$ cat config.mk
export PLATFORM = ihp-sg13g2
export DESIGN_NAME = spi_slave_echo_core
export DESIGN_NICKNAME = d
export VERILOG_FILES = /design/src/rtl/spi_slave_echo_core.sv
export SDC_FILE = /design/constraint.sdc
export NUM_CORES = 1
export LEC_CHECK = 0
export BUFFER_PORTS_ARGS = -buffer_cell sg13g2_buf_2
export CAP_MARGIN = 15
export CORE_UTILIZATION = 38
export CTS_CLUSTER_DIAMETER = 150
export DETAILED_ROUTE_END_ITERATION = 10
export GPL_ROUTABILITY_DRIVEN = 0
export HOLD_SLACK_MARGIN = 0.08
export PLACE_DENSITY_LB_ADDON = 0.12
export SKIP_LAST_GASP = 1
export SYNTH_ARGS = -nofsm -noshare
export SYNTH_HDL_FRONTEND = slang
export SYNTH_SLANG_ARGS = --single-unit
$ cat constraint.sdc
create_clock -name clk -period 2.29 [get_ports clk]
set_input_delay 0.229 -clock clk [delete_from_list [all_inputs] [get_ports clk]]
set_output_delay 0.229 -clock clk [all_outputs]
set_load 0.005 [all_outputs]
$ cat src/rtl/spi_slave_echo_core.sv
// SPI slave with RX/TX FIFOs; in echo modes received words are transformed and
// queued back for transmission. SPI inputs are assumed already synchronised to clk.
module spi_slave_echo_core #(
  parameter int unsigned WIDTH = 8,
  parameter int unsigned DEPTH = 16,
  parameter bit          CPOL  = 1'b0,
  parameter bit          CPHA  = 1'b0
) (
  input  logic                   clk,
  input  logic                   rst,
  input  logic                   cs_n,
  input  logic                   sclk,
  input  logic                   mosi,
  output logic                   miso,
  input  logic [1:0]             mode,
  output logic [WIDTH-1:0]       rx_data,
  output logic                   rx_valid,
  input  logic                   rx_ready,
  input  logic [WIDTH-1:0]       tx_data,
  input  logic                   tx_valid,
  output logic                   tx_ready,
  output logic [$clog2(DEPTH):0] rx_level,
  output logic [$clog2(DEPTH):0] tx_level,
  output logic                   rx_overflow,
  output logic                   tx_underflow,
  input  logic                   clear_flags,
  output logic                   frame_done
);

  localparam int unsigned ADDR_W = $clog2(DEPTH);
  localparam int unsigned LVL_W  = ADDR_W + 1;
  localparam int unsigned CNT_W  = $clog2(WIDTH + 1);
  localparam logic [LVL_W-1:0] FULL     = LVL_W'(DEPTH);
  localparam logic [CNT_W-1:0] LAST_BIT = CNT_W'(WIDTH - 1);

  logic             sclk_q, cs_q, armed_q;
  logic [CNT_W-1:0] bit_cnt_q, bit_cnt_d;
  logic [WIDTH-2:0] rx_shift_q, rx_shift_d;
  logic [WIDTH-1:0] tx_shift_q, tx_shift_d;
  logic             miso_bit_q, miso_bit_d;
  logic             load_pend_q, load_pend_d;
  logic             frame_done_q;
  logic             rx_ovf_q, tx_unf_q;

  logic [WIDTH-1:0]  rx_mem [DEPTH];
  logic [WIDTH-1:0]  tx_mem [DEPTH];
  logic [ADDR_W-1:0] rx_wptr_q, rx_rptr_q, tx_wptr_q, tx_rptr_q;
  logic [LVL_W-1:0]  rx_level_q, tx_level_q;

  logic             active, start, rise, fall, sample_edge, shift_edge, word_done;
  logic             load;
  logic [WIDTH-1:0] rx_word, load_word, tx_head, rx_head, echo_word, tx_push_data;
  logic             rx_full, rx_empty, tx_full, tx_empty;
  logic             echo, rx_push, rx_pop, tx_push, tx_pop;

  // Edges count only once cs_n has been seen high since reset.
  assign active      = ~cs_n & armed_q;
  assign start       = active & cs_q;
  assign rise        = sclk & ~sclk_q;
  assign fall        = ~sclk & sclk_q;
  assign sample_edge = active & ~start & ((CPOL == CPHA) ? rise : fall);
  assign shift_edge  = active & ~start & ((CPOL == CPHA) ? fall : rise);
  assign rx_word     = {rx_shift_q, mosi};
  assign word_done   = sample_edge & (bit_cnt_q == LAST_BIT);

  assign rx_full  = (rx_level_q == FULL);
  assign rx_empty = (rx_level_q == '0);
  assign tx_full  = (tx_level_q == FULL);
  assign tx_empty = (tx_level_q == '0);
  assign rx_head  = rx_mem[rx_rptr_q];
  assign tx_head  = tx_mem[tx_rptr_q];

  always_comb begin
    bit_cnt_d   = bit_cnt_q;
    rx_shift_d  = rx_shift_q;
    tx_shift_d  = tx_shift_q;
    miso_bit_d  = miso_bit_q;
    load_pend_d = load_pend_q;
    load        = 1'b0;
    load_word   = tx_empty ? '0 : tx_head;
    if (!active) begin
      bit_cnt_d   = '0;
      miso_bit_d  = 1'b0;
      load_pend_d = 1'b0;
    end else if (start) begin
      load       = 1'b1;
      tx_shift_d = load_word;
    end else if (sample_edge) begin
      rx_shift_d = rx_word[WIDTH-2:0];
      if (word_done) begin
        bit_cnt_d = '0;
        // An empty TX FIFO is re-checked at the shift edge so a word echoed
        // from the one just received can still go out back-to-back.
        if (tx_empty) begin
          load_pend_d = 1'b1;
        end else begin
          load       = 1'b1;
          tx_shift_d = load_word;
        end
      end else begin
        bit_cnt_d = bit_cnt_q + CNT_W'(1);
      end
    end else if (shift_edge) begin
      if (load_pend_q) begin
        load        = 1'b1;
        load_pend_d = 1'b0;
        if (CPHA) begin
          miso_bit_d = load_word[WIDTH-1];
          tx_shift_d = {load_word[WIDTH-2:0], 1'b0};
        end else begin
          tx_shift_d = load_word;
        end
      end else if (CPHA) begin
        miso_bit_d = tx_shift_q[WIDTH-1];
        tx_shift_d = {tx_shift_q[WIDTH-2:0], 1'b0};
      end else if (bit_cnt_q != '0) begin
        tx_shift_d = {tx_shift_q[WIDTH-2:0], 1'b0};
      end
    end
  end

  always_comb begin
    unique case (mode)
      2'b10:   echo_word = ~rx_head;
      2'b11:   echo_word = rx_head + WIDTH'(1);
      default: echo_word = rx_head;
    endcase
  end

  assign echo         = (mode != 2'b00) & ~rx_empty & ~tx_full;
  assign rx_valid     = ~rst & (mode == 2'b00) & ~rx_empty;
  assign tx_ready     = ~rst & (mode == 2'b00) & ~tx_full;
  assign rx_push      = word_done & ~rx_full;
  assign rx_pop       = (rx_valid & rx_ready) | echo;
  assign tx_push      = (tx_valid & tx_ready) | echo;
  assign tx_push_data = echo ? echo_word : tx_data;
  assign tx_pop       = load & ~tx_empty;

  always_ff @(posedge clk) begin
    if (rst) begin
      sclk_q       <= CPOL;
      cs_q         <= 1'b0;
      armed_q      <= 1'b0;
      bit_cnt_q    <= '0;
      rx_shift_q   <= '0;
      tx_shift_q   <= '0;
      miso_bit_q   <= 1'b0;
      load_pend_q  <= 1'b0;
      frame_done_q <= 1'b0;
      rx_ovf_q     <= 1'b0;
      tx_unf_q     <= 1'b0;
      rx_wptr_q    <= '0;
      rx_rptr_q    <= '0;
      tx_wptr_q    <= '0;
      tx_rptr_q    <= '0;
      rx_level_q   <= '0;
      tx_level_q   <= '0;
    end else begin
      sclk_q       <= sclk;
      cs_q         <= cs_n;
      armed_q      <= cs_n | armed_q;
      bit_cnt_q    <= bit_cnt_d;
      rx_shift_q   <= rx_shift_d;
      tx_shift_q   <= tx_shift_d;
      miso_bit_q   <= miso_bit_d;
      load_pend_q  <= load_pend_d;
      frame_done_q <= word_done;
      rx_ovf_q     <= (rx_ovf_q & ~clear_flags) | (word_done & rx_full);
      tx_unf_q     <= (tx_unf_q & ~clear_flags) | (load & tx_empty);
      if (rx_push) rx_wptr_q <= rx_wptr_q + ADDR_W'(1);
      if (rx_pop)  rx_rptr_q <= rx_rptr_q + ADDR_W'(1);
      if (tx_push) tx_wptr_q <= tx_wptr_q + ADDR_W'(1);
      if (tx_pop)  tx_rptr_q <= tx_rptr_q + ADDR_W'(1);
      rx_level_q <= rx_level_q + LVL_W'(rx_push) - LVL_W'(rx_pop);
      tx_level_q <= tx_level_q + LVL_W'(tx_push) - LVL_W'(tx_pop);
    end
  end

  always_ff @(posedge clk) begin
    if (rx_push) rx_mem[rx_wptr_q] <= rx_word;
    if (tx_push) tx_mem[tx_wptr_q] <= tx_push_data;
  end

  assign miso         = active & ~start & (CPHA ? miso_bit_q : tx_shift_q[WIDTH-1]);
  assign rx_data      = rx_head;
  assign rx_level     = rx_level_q;
  assign tx_level     = tx_level_q;
  assign rx_overflow  = rx_ovf_q;
  assign tx_underflow = tx_unf_q;
  assign frame_done   = frame_done_q;

endmodule
== Yosys cells after proc, flatten, opt, wreduce, memory -nomap -nowiden ==
Memories as Yosys holds them, arrays and structs flattened. A register that Yosys moved wholly into a read port is not among the register bits.
Cells that the tools add are included.
Storage, ports and cells
  flip-flop bits (word level): 52
  latch bits: 0
  memory bits (writable): 256
  bits in read-only memories: 0
  output and inout bits: 24
  logic and storage cells: 119
  memories kept: 2
Operators by class
  $add $sub $neg: 10
  multipliers: 0
  div/mod/pow operators: 0
  order comparisons: 0
  eq/ne operators: 9
  shifts and indexed selects: 0
  mux-type cells: 30
  bitwise logic cells: 39
  reduce and logical (&&, ||, !) cells: 13
Memory list
  rx_mem: depth 16, width 8, rd ports 1, clocked after Yosys merged registers in 1, wr ports 1, line 45  | logic [WIDTH-1:0] rx_mem [DEPTH];
  tx_mem: depth 16, width 8, rd ports 1, clocked after Yosys merged registers in 1, wr ports 1, line 46  | logic [WIDTH-1:0] tx_mem [DEPTH];
Operator list (number)
  $mux W8: 9
  $and A1 B1 Y1: 22
  $add A4 B1 Y4 const B: 5
  $mux W4: 5
  $pmux W8 S2: 1
  $mux W1: 15
  $not A1 Y1: 11
  $add A5 B1 Y5: 2
  $eq A5 B5 Y1 const B: 2
  $logic_not A5 Y1: 2
  $sub A5 B1 Y5: 2
  $add A8 B1 Y8 const B: 1
  $not A8 Y8: 1
  $reduce_bool A4 Y1: 2
  $or A1 B1 Y1: 5
  $reduce_and A5 Y1: 1
  $eq A2 B2 Y1 const B: 2
  $eq A4 B3 Y1 const B: 1
  $ne A2 B1 Y1 const B: 2
  $reduce_and A4 Y1: 1
  $reduce_bool A2 Y1: 2
  $ne A3 B2 Y1 const B: 1
  $ne A3 B3 Y1 const B: 1
  $reduce_and A3 Y1: 1
  other kinds (4): 4

== Depth between registers and ports, before layout ==
Gate-level depths: netlist of the first run.
  depth in word-level cells: 14
  gate-level depth with buffers: 12

== Worst setup path before layout of the first run ==
OpenSTA, ideal clock, no wires.
  path type: reg-to-reg
  from: reg armed_q
  to: mem rx_mem[10][1]
  arrival time: 1531 ps
  required time: 2167 ps
  path slack: 636 ps
  cell stages (with the launch flop): 12
  path buffers: 4
  clock period less this slack: 1654 ps
  cell sequence: dfrbpq_1 nor2b_2 buf_8 nand4_1 buf_4 nor4_2 and2_1 buf_8 nand3_1 nor2_1 buf_8 mux2_2
Between the ends
  cells in the longest elaborated chain, start to end: 9
RTL lines
  start: declaration: line 36  | logic sclk_q, cs_q, armed_q;
  start signal: assignment: line 161  | armed_q <= cs_n | armed_q;
  $and A1 B1 Y1 (*): line 57  | assign active = ~cs_n & armed_q;
  $and A1 B1 Y1: line 58  | assign start = active & cs_q;
  $not A1 Y1: line 61  | assign sample_edge = active & ~start & ((CPOL == CPHA) ? rise : fall);
  $and A1 B1 Y1 (*) (2 in a row): line 61
  $and A1 B1 Y1 (*): line 64  | assign word_done = sample_edge & (bit_cnt_q == LAST_BIT);
  $and A1 B1 Y1 (*): line 133  | assign rx_push = word_done & ~rx_full;
  $mux W1 (*): line 180  | if (rx_push) rx_mem[rx_wptr_q] <= rx_word;
  $mux W1 (implied by the code) (*): line 180
  end: declaration: line 45
Mark *: on every way between the ends. The rest lies on a longest branch, timed or not.

==> flow_summary.html, run 1 <==
<table>
<tr><th>Metric</th><th>Value</th></tr>
<tr><th colspan="2">STA</th></tr>
<tr><td>Tmin final</td><td>2.103 ns</td></tr>
<tr><td>Number of failing setup endpoints in the final timing report</td><td>0</td></tr>
<tr><td>Setup tns final</td><td>0 ns</td></tr>
<tr><td>Final period utilization</td><td>slightly above 90%</td></tr>
<tr><td>Timing-limited maximum frequency</td><td>roughly 480 MHz</td></tr>
<tr><td>Number of max-fanout violations in the final report</td><td>0</td></tr>
<tr><td>Headroom to the max-slew limit</td><td>between 70% and 80%</td></tr>
<tr><td>Worst setup skew after layout</td><td>around 0.012 ns</td></tr>
<tr><td>Least-Margin Pin Slew</td><td>about 0.5 ns</td></tr>
<tr><td>Number of max-slew violations in the final report</td><td>0</td></tr>
<tr><td>Total count of hold-check failures in the final report</td><td>0</td></tr>
<tr><td>Final setup slack of the worst path</td><td>around 0.19 ns</td></tr>
<tr><td>Setup repair after global routing missed its margin</td><td>no</td></tr>
<tr><th colspan="2">Pwr</th></tr>
<tr><td>Net load switching power</td><td>approximately 3.2 mW</td></tr>
<tr><td>Share of total power in the clock network</td><td>29.1%</td></tr>
<tr><td>Share of total power in combinational logic</td><td>15.4%</td></tr>
<tr><td>Leakage</td><td>between 2000 and 3000 nW</td></tr>
<tr><td>Power per standard cell area</td><td>473.6 nW/um^2</td></tr>
<tr><td>Register share of total power</td><td>55.5%</td></tr>
<tr><td>Switching Share</td><td>between 20% and 30%</td></tr>
<tr><td>Largest voltage drop on the vdd net</td><td>a little over 7000 uV</td></tr>
<tr><td>Internal power</td><td>between 10 and 15 mW</td></tr>
<tr><th colspan="2">Placement</th></tr>
<tr><td>Number of placed cells counting well taps</td><td>about 1.6k</td></tr>
<tr><td>Count of input and output buffers</td><td>41</td></tr>
<tr><td>Half-perimeter wire length after detailed placement</td><td>approximately 39,000 um</td></tr>
<tr><td>Pre-CTS worst setup slack</td><td>0.07544 ns</td></tr>
<tr><th colspan="2">Critical path</th></tr>
<tr><td>Setup Crit Path Kind</td><td>flip-flop to flip-flop</td></tr>
<tr><td>Endpoint of the lowest-slack register-to-register path</td><td>tx_mem[4][7]$_DFFE_PP_</td></tr>
<tr><td>Worst Setup End Kind</td><td>flip-flop</td></tr>
<tr><td>Crit path capture</td><td>tx_mem[4][7]$_DFFE_PP_</td></tr>
<tr><td>Worst-case reg-to-reg path depth</td><td>11</td></tr>
<tr><td>Critical path data required time</td><td>2.49 ns</td></tr>
<tr><td>Startpoint class of the critical path</td><td>flip-flop</td></tr>
<tr><td>Arrival time reported for the critical path endpoint</td><td>2.30 ns</td></tr>
<tr><td>Flop-to-flop setup slack</td><td>0.19 ns</td></tr>
<tr><td>Critical path peak fanout</td><td>7</td></tr>
<tr><th colspan="2">Synth</th></tr>
<tr><td>Share of the yosys chip area belonging to registers</td><td>55.90%</td></tr>
<tr><td>Dominant synthesized flop cell</td><td>sg13g2_dfrbpq_1</td></tr>
<tr><td>Number of synthesized register bits</td><td>between 300 and 400</td></tr>
<tr><td>Number of warnings issued by yosys</td><td>1</td></tr>
<tr><td>Synthesized area per cell</td><td>roughly 22 um^2</td></tr>
<tr><td>Count of mapped cells out of synthesis</td><td>between 1k and 1.5k</td></tr>
<tr><td>Cell Area, Synth</td><td>~28,000 um^2</td></tr>
<tr><td>Number of unique standard cell types used by synthesis</td><td>39</td></tr>
<tr><th colspan="2">Floorplanning</th></tr>
<tr><td>Well tap count</td><td>0</td></tr>
<tr><td>Std-Cell Rows</td><td>71</td></tr>
<tr><td>Starting Density</td><td>38.32%</td></tr>
<tr><td>Chip width</td><td>305.0 um</td></tr>
<tr><td>Placeable core region</td><td>72,270 um^2</td></tr>
<tr><td>Die area</td><td>just over 90,000 um^2</td></tr>
<tr><td>Die span in y</td><td>roughly 300 um</td></tr>
<tr><td>Top Ports</td><td>42</td></tr>
<tr><th colspan="2">Clocking</th></tr>
<tr><td>Buffer type at the clock tree root</td><td>sg13g2_buf_8</td></tr>
<tr><td>Largest buffer count on any clock path</td><td>3</td></tr>
<tr><td>Total CTS buffers</td><td>49</td></tr>
<tr><td>TritonCTS clock tree</td><td>built</td></tr>
<tr><td>Sinks on Clock Net</td><td>around 320</td></tr>
<tr><td>Clock slew seen by the registers of the worst setup and hold paths</td><td>about 0.03 ns</td></tr>
<tr><td>H-tree levels</td><td>3</td></tr>
<tr><td>Clock Latency Late Sink</td><td>between 0.3 and 0.4 ns</td></tr>
<tr><th colspan="2">Drt</th></tr>
<tr><td>Antenna-violating nets left</td><td>0</td></tr>
<tr><td>Metal4 Wirelength</td><td>approximately 560 um</td></tr>
<tr><td>Metal2 routed wirelength after detailed routing</td><td>26,460 um</td></tr>
<tr><td>Number of iterations in the first detailed-routing pass</td><td>4</td></tr>
<tr><td>Number of remaining DRC errors</td><td>0</td></tr>
<tr><td>WL per Instance</td><td>30.83 um</td></tr>
<tr><td>Total Wirelength</td><td>around 52,000 um</td></tr>
<tr><td>Metal3 Routed Length</td><td>between 20,000 and 30,000 um</td></tr>
<tr><td>Number of design-rule violations left by the first detailed-router iteration</td><td>around 420</td></tr>
<tr><td>Routed vias/inst</td><td>5.841</td></tr>
<tr><td>Via count</td><td>about 10k</td></tr>
<tr><th colspan="2">Worst hold path</th></tr>
<tr><td>Path class of the lowest-slack min-delay path</td><td>primary input to flip-flop</td></tr>
<tr><th colspan="2">Global routing</th></tr>
<tr><td>Total track usage</td><td>approximately 7.4%</td></tr>
<tr><td>First-pass GRT wire length</td><td>around 78,000 um</td></tr>
<tr><td>Pin count of the biggest net entering global routing</td><td>9</td></tr>
<tr><td>Grt total ovfl</td><td>0</td></tr>
<tr><td>Number of global-route vias before repair</td><td>10.55k</td></tr>
<tr><td>Number of antenna violations at the first check in global routing</td><td>0</td></tr>
<tr><th colspan="2">Run</th></tr>
<tr><td>Maximum capacitance violations</td><td>0</td></tr>
<tr><th colspan="2">Final layout</th></tr>
<tr><td>Area growth from synthesis to layout</td><td>16.25%</td></tr>
<tr><td>Post-Layout Cell Count</td><td>roughly 1.7k</td></tr>
<tr><td>Final core utilization</td><td>between 40% and 50%</td></tr>
<tr><td>Most used cells in the layout excluding fill and tap cells</td><td>sg13g2_dfrbpq_1 (316), sg13g2_tiehi (316), sg13g2_nand2_1 (153)</td></tr>
<tr><td>Number of nets in the final layout</td><td>1,709</td></tr>
<tr><td>Fillers</td><td>around 4.2k</td></tr>
<tr><td>Diode count</td><td>0</td></tr>
<tr><td>Fraction of layout instances using a drive strength above 1</td><td>9.527%</td></tr>
<tr><th colspan="2">Run status</th></tr>
<tr><td>Status</td><td>finished, final reports clean</td></tr>
</table>
timing repair:
| action | in CTS | in global routing |
|---|---|---|
| hold endpoints to repair | 6 | 0 |
| gates resized for setup | 0 | 2 |
| setup buffers | 0 | 5 |
| hold buffers | 3 | 0 |
| endpoints found under the setup margin | 0 | 63 |
worst min-delay path by stage:
stage | from | endpoint | slack [ns] | depth (start not counted)
floorplan | tx_mem[6][6]$_DFFE_PP_ | tx_mem[6][6]$_DFFE_PP_ | 0.26 | 2
global placement | tx_mem[10][7]$_DFFE_PP_ | tx_mem[10][7]$_DFFE_PP_ | 0.27 | 2
detailed placement | tx_mem[0][0]$_DFFE_PP_ | tx_mem[0][0]$_DFFE_PP_ | 0.28 | 2
CTS | clear_flags | tx_underflow$_SDFF_PP0_ | 0.11 | 4
global route | clear_flags | tx_underflow$_SDFF_PP0_ | 0.12 | 4
finish | clear_flags | tx_underflow$_SDFF_PP0_ | 0.15 | 4
state kept, by name (all words and copies together) (netlist names), 4 cells and up, named ones only:
| signal | count |
|---|---|
| tx_rptr_q | 4 |
| rx_wptr_q | 4 |
| rx_shift_q | 7 |
| bit_cnt_q | 4 |
| tx_mem | 128 |
| rx_rptr_q | 4 |
| tx_shift_q | 8 |
| tx_level | 5 |
| rx_mem | 128 |
| rx_level | 5 |
| tx_wptr_q | 4 |
worst max-delay path, cell delays in order (launching register included):
cell and delay, ns:
sg13g2_dfrbpq_1 0.20, sg13g2_buf_4 0.16, sg13g2_buf_1 0.17, sg13g2_mux4_1 0.31
sg13g2_mux4_1 0.24, sg13g2_and2_1 0.11, sg13g2_and4_1 0.11, sg13g2_a21o_1 0.12
sg13g2_a221oi_1 0.12, sg13g2_buf_1 0.16, sg13g2_buf_1 0.17, sg13g2_o21ai_1 0.09
cells by family after synthesis:
logic type             after synthesis  synth area share [%]
AO/OA/AOI/OAI                      201                 7.020
other                                1               0.02621
XOR/XNOR                            28                 1.468
flip-flops                         316                 55.90
multiplexers                       211                 19.26
AND/OR/NAND/NOR                    342                 10.36
buffers and inverters              167                 5.968
metal layers:
metal / global-route usage (%) / share of wire, % / vias to the layer above
Metal1: - / - / 5304
Metal2: 16.68 / 51 / 4494
Metal3: 12.95 / 48 / 74
Metal4: 0.1006 / 1.1 / 0
Metal5: 0 / 0 / -
synth_stat cells (9+ instances only):
cell type	n	area, um^2
sg13g2_mux4_1	74	2820
sg13g2_mux2_1	122	2214
sg13g2_nor2_1	66	479.0
sg13g2_mux2_2	15	299.4
sg13g2_inv_1	30	163.3
sg13g2_nand4_1	9	97.98
sg13g2_a22oi_1	24	260.4
sg13g2_nand3_1	19	172.4
sg13g2_buf_1	53	384.7
sg13g2_nor2b_1	14	127.0
sg13g2_dfrbpq_1	316	15480
sg13g2_and2_1	14	127.0
sg13g2_a21oi_1	34	308.4
sg13g2_buf_2	43	390.1
sg13g2_xor2_1	12	174.2
sg13g2_o21ai_1	127	1152
sg13g2_xnor2_1	16	232.2
sg13g2_nand2_1	153	1110
sg13g2_nor3_1	22	199.6
sg13g2_buf_8	14	330.2
sg13g2_buf_4	26	377.4
area by class of cell:
cell class | count | area (um^2) | area share [%]
multi-input cells | 782 | 10570 | 32.83
clock inverters | 1 | 10.89 | 0.03381
clock buffers | 49 | 2027 | 6.295
flip-flops and latches | 316 | 15480 | 48.08
inverters | 31 | 170.6 | 0.5297
tie cells | 316 | 2293 | 7.123
repair buffers | 195 | 1646 | 5.111
power by group through the flow:
stage,Sequential (mW),Combinational [mW],Clock [mW]
6_report,8.46,2.35,4.44
3_3_place_gp,8.51,2.32,0
4_1_cts,8.46,2.36,4.51
3_5_place_dp,8.52,2.35,0
5_1_grt,8.51,2.64,4.71
2_1_floorplan,8.41,1.82,0
through the flow:
| stage | power [mW] | area [um^2] | hold WS, ns |
|---|---|---|---|
| 5_1_grt | 15.86 | 32200 | 0.1162 |
| 3_5_place_dp | 10.87 | 30040 | 0.2753 |
| 3_3_place_gp | 10.84 | 30040 | 0.2703 |
| 2_1_floorplan | 10.23 | 29980 | 0.2621 |
| 4_1_cts | 15.33 | 32130 | 0.1111 |
| 6_report | 15.25 | 32200 | 0.1501 |
No activity file was read; power rests on OpenSTA's default activity.
==> run 2, diff against run 1 <==
- CORE_UTILIZATION: 38 -> 45
==> flow_summary.html, run 2 (synthesis gave the netlist of run 1 again) <==
<table>
<tr><th>Metric</th><th>Value</th></tr>
<tr><th colspan="2">Placement</th></tr>
<tr><td>Number of placed cells counting well taps</td><td>around 1.7k</td></tr>
<tr><td>Count of input and output buffers</td><td>between 40 and 50</td></tr>
<tr><td>Post-Place Cell Area</td><td>around 30,000 um^2</td></tr>
<tr><td>Half-perimeter wire length after detailed placement</td><td>a little under 40,000 um</td></tr>
<tr><td>Pre-CTS worst setup slack</td><td>around 0.087 ns</td></tr>
<tr><th colspan="2">Global routing</th></tr>
<tr><td>Pin count of the biggest net entering global routing</td><td>9</td></tr>
<tr><td>First-pass GRT wire length</td><td>roughly 76,000 um</td></tr>
<tr><td>Number of antenna violations at the first check in global routing</td><td>0</td></tr>
<tr><td>Number of global-route vias before repair</td><td>between 10k and 15k</td></tr>
<tr><td>Total track usage</td><td>roughly 8.2%</td></tr>
<tr><td>Grt total ovfl</td><td>0</td></tr>
<tr><th colspan="2">Pwr</th></tr>
<tr><td>Leakage</td><td>slightly below 2000 nW</td></tr>
<tr><td>Power per standard cell area</td><td>approximately 470 nW/um^2</td></tr>
<tr><td>Net load switching power</td><td>approximately 3.1 mW</td></tr>
<tr><td>Internal power</td><td>approximately 12 mW</td></tr>
<tr><td>Largest voltage drop on the vdd net</td><td>6011 uV</td></tr>
<tr><td>Share of total power in combinational logic</td><td>15.5%</td></tr>
<tr><td>Share of total power in the clock network</td><td>about 29%</td></tr>
<tr><td>Register share of total power</td><td>between 50% and 60%</td></tr>
<tr><td>Total power</td><td>around 15 mW</td></tr>
<tr><td>Switching Share</td><td>just over 20%</td></tr>
<tr><th colspan="2">Critical path</th></tr>
<tr><td>Critical Path, Cell by Cell</td><td>dlygate4sd3_1 -&gt; buf_2 -&gt; nor2b_1 -&gt; nand4_1 -&gt; nor4_2 -&gt; and2_1 -&gt; nand3_1 -&gt; nor3_2 -&gt; buf_1 -&gt; mux2_1</td></tr>
<tr><td>Slowest stage cell on the critical path</td><td>sg13g2_dlygate4sd3_1</td></tr>
<tr><td>Critical path data required time</td><td>2.48 ns</td></tr>
<tr><td>Startpoint class of the critical path</td><td>primary input</td></tr>
<tr><td>Critical path peak fanout</td><td>8</td></tr>
<tr><td>CP top delay family</td><td>simple AND/OR/NAND/NOR gates</td></tr>
<tr><td>Combined buffer and inverter count along the critical path</td><td>3</td></tr>
<tr><td>Worst Setup End Kind</td><td>flip-flop</td></tr>
<tr><td>CP max stage delay</td><td>0.34 ns</td></tr>
<tr><td>Arrival time reported for the critical path endpoint</td><td>around 2.3 ns</td></tr>
<tr><td>Setup Crit Path Kind</td><td>primary input to flip-flop</td></tr>
<tr><td>Worst-case reg-to-reg path depth</td><td>12</td></tr>
<tr><td>Path length in cells of the critical path</td><td>10</td></tr>
<tr><th colspan="2">STA</th></tr>
<tr><td>Final period utilization</td><td>94.15%</td></tr>
<tr><td>Setup repair after global routing missed its margin</td><td>no</td></tr>
<tr><td>Total count of hold-check failures in the final report</td><td>0</td></tr>
<tr><td>Number of max-slew violations in the final report</td><td>0</td></tr>
<tr><td>Tmin final</td><td>roughly 2.2 ns</td></tr>
<tr><td>Least-Margin Pin Slew</td><td>between 0.4 and 0.5 ns</td></tr>
<tr><td>Timing-limited maximum frequency</td><td>approximately 460 MHz</td></tr>
<tr><td>Worst setup skew after layout</td><td>~0.009 ns</td></tr>
<tr><td>Headroom to the max-slew limit</td><td>about 80%</td></tr>
<tr><td>Number of max-fanout violations in the final report</td><td>0</td></tr>
<tr><td>Final setup slack of the worst path</td><td>0.1340 ns</td></tr>
<tr><td>Setup tns final</td><td>0 ns</td></tr>
<tr><td>Worst Hold Margin</td><td>~0.14 ns</td></tr>
<tr><td>Number of failing setup endpoints in the final timing report</td><td>0</td></tr>
<tr><th colspan="2">Drt</th></tr>
<tr><td>Metal4 Wirelength</td><td>~670 um</td></tr>
<tr><td>Via count</td><td>10.03k</td></tr>
<tr><td>Total Wirelength</td><td>about 50,000 um</td></tr>
<tr><td>Routed vias/inst</td><td>just under 6</td></tr>
<tr><td>WL per Instance</td><td>29.52 um</td></tr>
<tr><td>Metal2 routed wirelength after detailed routing</td><td>between 20,000 and 30,000 um</td></tr>
<tr><td>Number of remaining DRC errors</td><td>0</td></tr>
<tr><td>Antenna-violating nets left</td><td>0</td></tr>
<tr><td>Metal3 Routed Length</td><td>between 20,000 and 25,000 um</td></tr>
<tr><td>Number of iterations in the first detailed-routing pass</td><td>4</td></tr>
<tr><td>Number of design-rule violations left by the first detailed-router iteration</td><td>between 400 and 500</td></tr>
<tr><th colspan="2">Final layout</th></tr>
<tr><td>Top Registers</td><td>rx_mem: 128 flops, tx_mem: 128 flops, tx_shift_q: 8 flops</td></tr>
<tr><td>Fillers</td><td>3,242</td></tr>
<tr><td>Final core utilization</td><td>between 50% and 60%</td></tr>
<tr><td>Final design instance area without fill</td><td>around 32,000 um^2</td></tr>
<tr><td>Most common cell after layout, fill and taps aside</td><td>sg13g2_tiehi</td></tr>
<tr><td>Area growth from synthesis to layout</td><td>16.94%</td></tr>
<tr><td>Post-Layout Cell Count</td><td>between 1.5k and 2k</td></tr>
<tr><td>Fraction of layout instances using a drive strength above 1</td><td>9.432%</td></tr>
<tr><td>Most used cells in the layout excluding fill and tap cells</td><td>sg13g2_tiehi (316), sg13g2_dfrbpq_1 (315), sg13g2_nand2_1 (153)</td></tr>
<tr><td>Diode count</td><td>0</td></tr>
<tr><td>Number of nets in the final layout</td><td>1,726</td></tr>
<tr><th colspan="2">Run</th></tr>
<tr><td>Maximum capacitance violations</td><td>0</td></tr>
<tr><th colspan="2">Clocking</th></tr>
<tr><td>Total CTS buffers</td><td>roughly 50</td></tr>
<tr><td>Largest buffer count on any clock path</td><td>3</td></tr>
<tr><td>Clock slew seen by the registers of the worst setup and hold paths</td><td>about 0.03 ns</td></tr>
<tr><td>Sinks on Clock Net</td><td>about 320</td></tr>
<tr><td>Buffer type at the clock tree root</td><td>sg13g2_buf_8</td></tr>
<tr><td>TritonCTS clock tree</td><td>built</td></tr>
<tr><td>H-tree levels</td><td>3</td></tr>
<tr><td>Clock Latency Late Sink</td><td>approximately 0.31 ns</td></tr>
<tr><th colspan="2">Floorplanning</th></tr>
<tr><td>Die span in y</td><td>roughly 280 um</td></tr>
<tr><td>Die area</td><td>~80,000 um^2</td></tr>
<tr><td>Top Ports</td><td>42</td></tr>
<tr><td>Starting Density</td><td>a little under half</td></tr>
<tr><td>Placeable core region</td><td>slightly above 60,000 um^2</td></tr>
<tr><td>Chip width</td><td>approximately 280 um</td></tr>
<tr><td>Well tap count</td><td>0</td></tr>
<tr><td>Std-Cell Rows</td><td>65</td></tr>
<tr><th colspan="2">Run status</th></tr>
<tr><td>Status</td><td>finished, final reports clean</td></tr>
<tr><th colspan="2">Worst hold path</th></tr>
<tr><td>WHS Path Cells</td><td>2</td></tr>
<tr><td>Path class of the lowest-slack min-delay path</td><td>primary input to flip-flop</td></tr>
</table>
run 2: area by class of cell:
| type | instances | area, um^2 | share of cell area, % |
|---|---|---|---|
| inverters | 31 | 170.6 | 0.5266 |
| flip-flops and latches | 316 | 15480 | 47.80 |
| repair buffers | 212 | 1847 | 5.703 |
| clock buffers | 49 | 2027 | 6.258 |
| clock inverters | 1 | 10.89 | 0.03361 |
| multi-input cells | 782 | 10560 | 32.59 |
| tie cells | 316 | 2293 | 7.081 |
run 2: final timing paths:
check                         startpoint                 endpoint  slack [ns]
setup / recovery                    sclk   rx_mem[2][7]$_DFFE_PP_        0.13
hold reg to reg   tx_mem[0][7]$_DFFE_PP_   tx_mem[0][7]$_DFFE_PP_        0.28
setup reg to reg               flip-flop   tx_mem[2][7]$_DFFE_PP_        0.17
hold / removal                      mosi  rx_mem[13][0]$_DFFE_PP_        0.14
run 2: worst reg2reg max path: stages (launching register included):
cell	delay, ns
sg13g2_dfrbpq_1	0.20
sg13g2_buf_2	0.12
sg13g2_buf_4	0.16
sg13g2_buf_1	0.16
sg13g2_mux4_1	0.16
sg13g2_mux2_1	0.15
sg13g2_mux2_2	0.21
sg13g2_and2_1	0.11
sg13g2_a21o_1	0.11
sg13g2_a221oi_1	0.17
sg13g2_buf_1	0.17
sg13g2_buf_1	0.17
sg13g2_o21ai_1	0.09
run 2: routing by layer:
layer | global-route usage, % | vias up | part of all wire [%]
Metal1 | - | 5329 | -
Metal2 | 18.95 | 4599 | 51
Metal3 | 14.27 | 106 | 47
Metal4 | 0.07504 | 0 | 1.3
Metal5 | 0 | - | 0
run 2: power groups by stage:
stage | registers [mW] | logic [mW] | clock network [mW]
6_report | 8.46 | 2.37 | 4.40
3_3_place_gp | 8.51 | 2.32 | 0
5_1_grt | 8.51 | 2.62 | 4.66
4_1_cts | 8.46 | 2.36 | 4.46
3_5_place_dp | 8.53 | 2.34 | 0
2_1_floorplan | 8.41 | 1.82 | 0
run 2: what timing repair did:
action / CTS / global route
gates resized for setup: 0 / 4
setup buffers: 0 / 4
hold endpoints to repair: 5 / 0
endpoints found under the setup margin: 0 / 40
hold buffers: 3 / 0
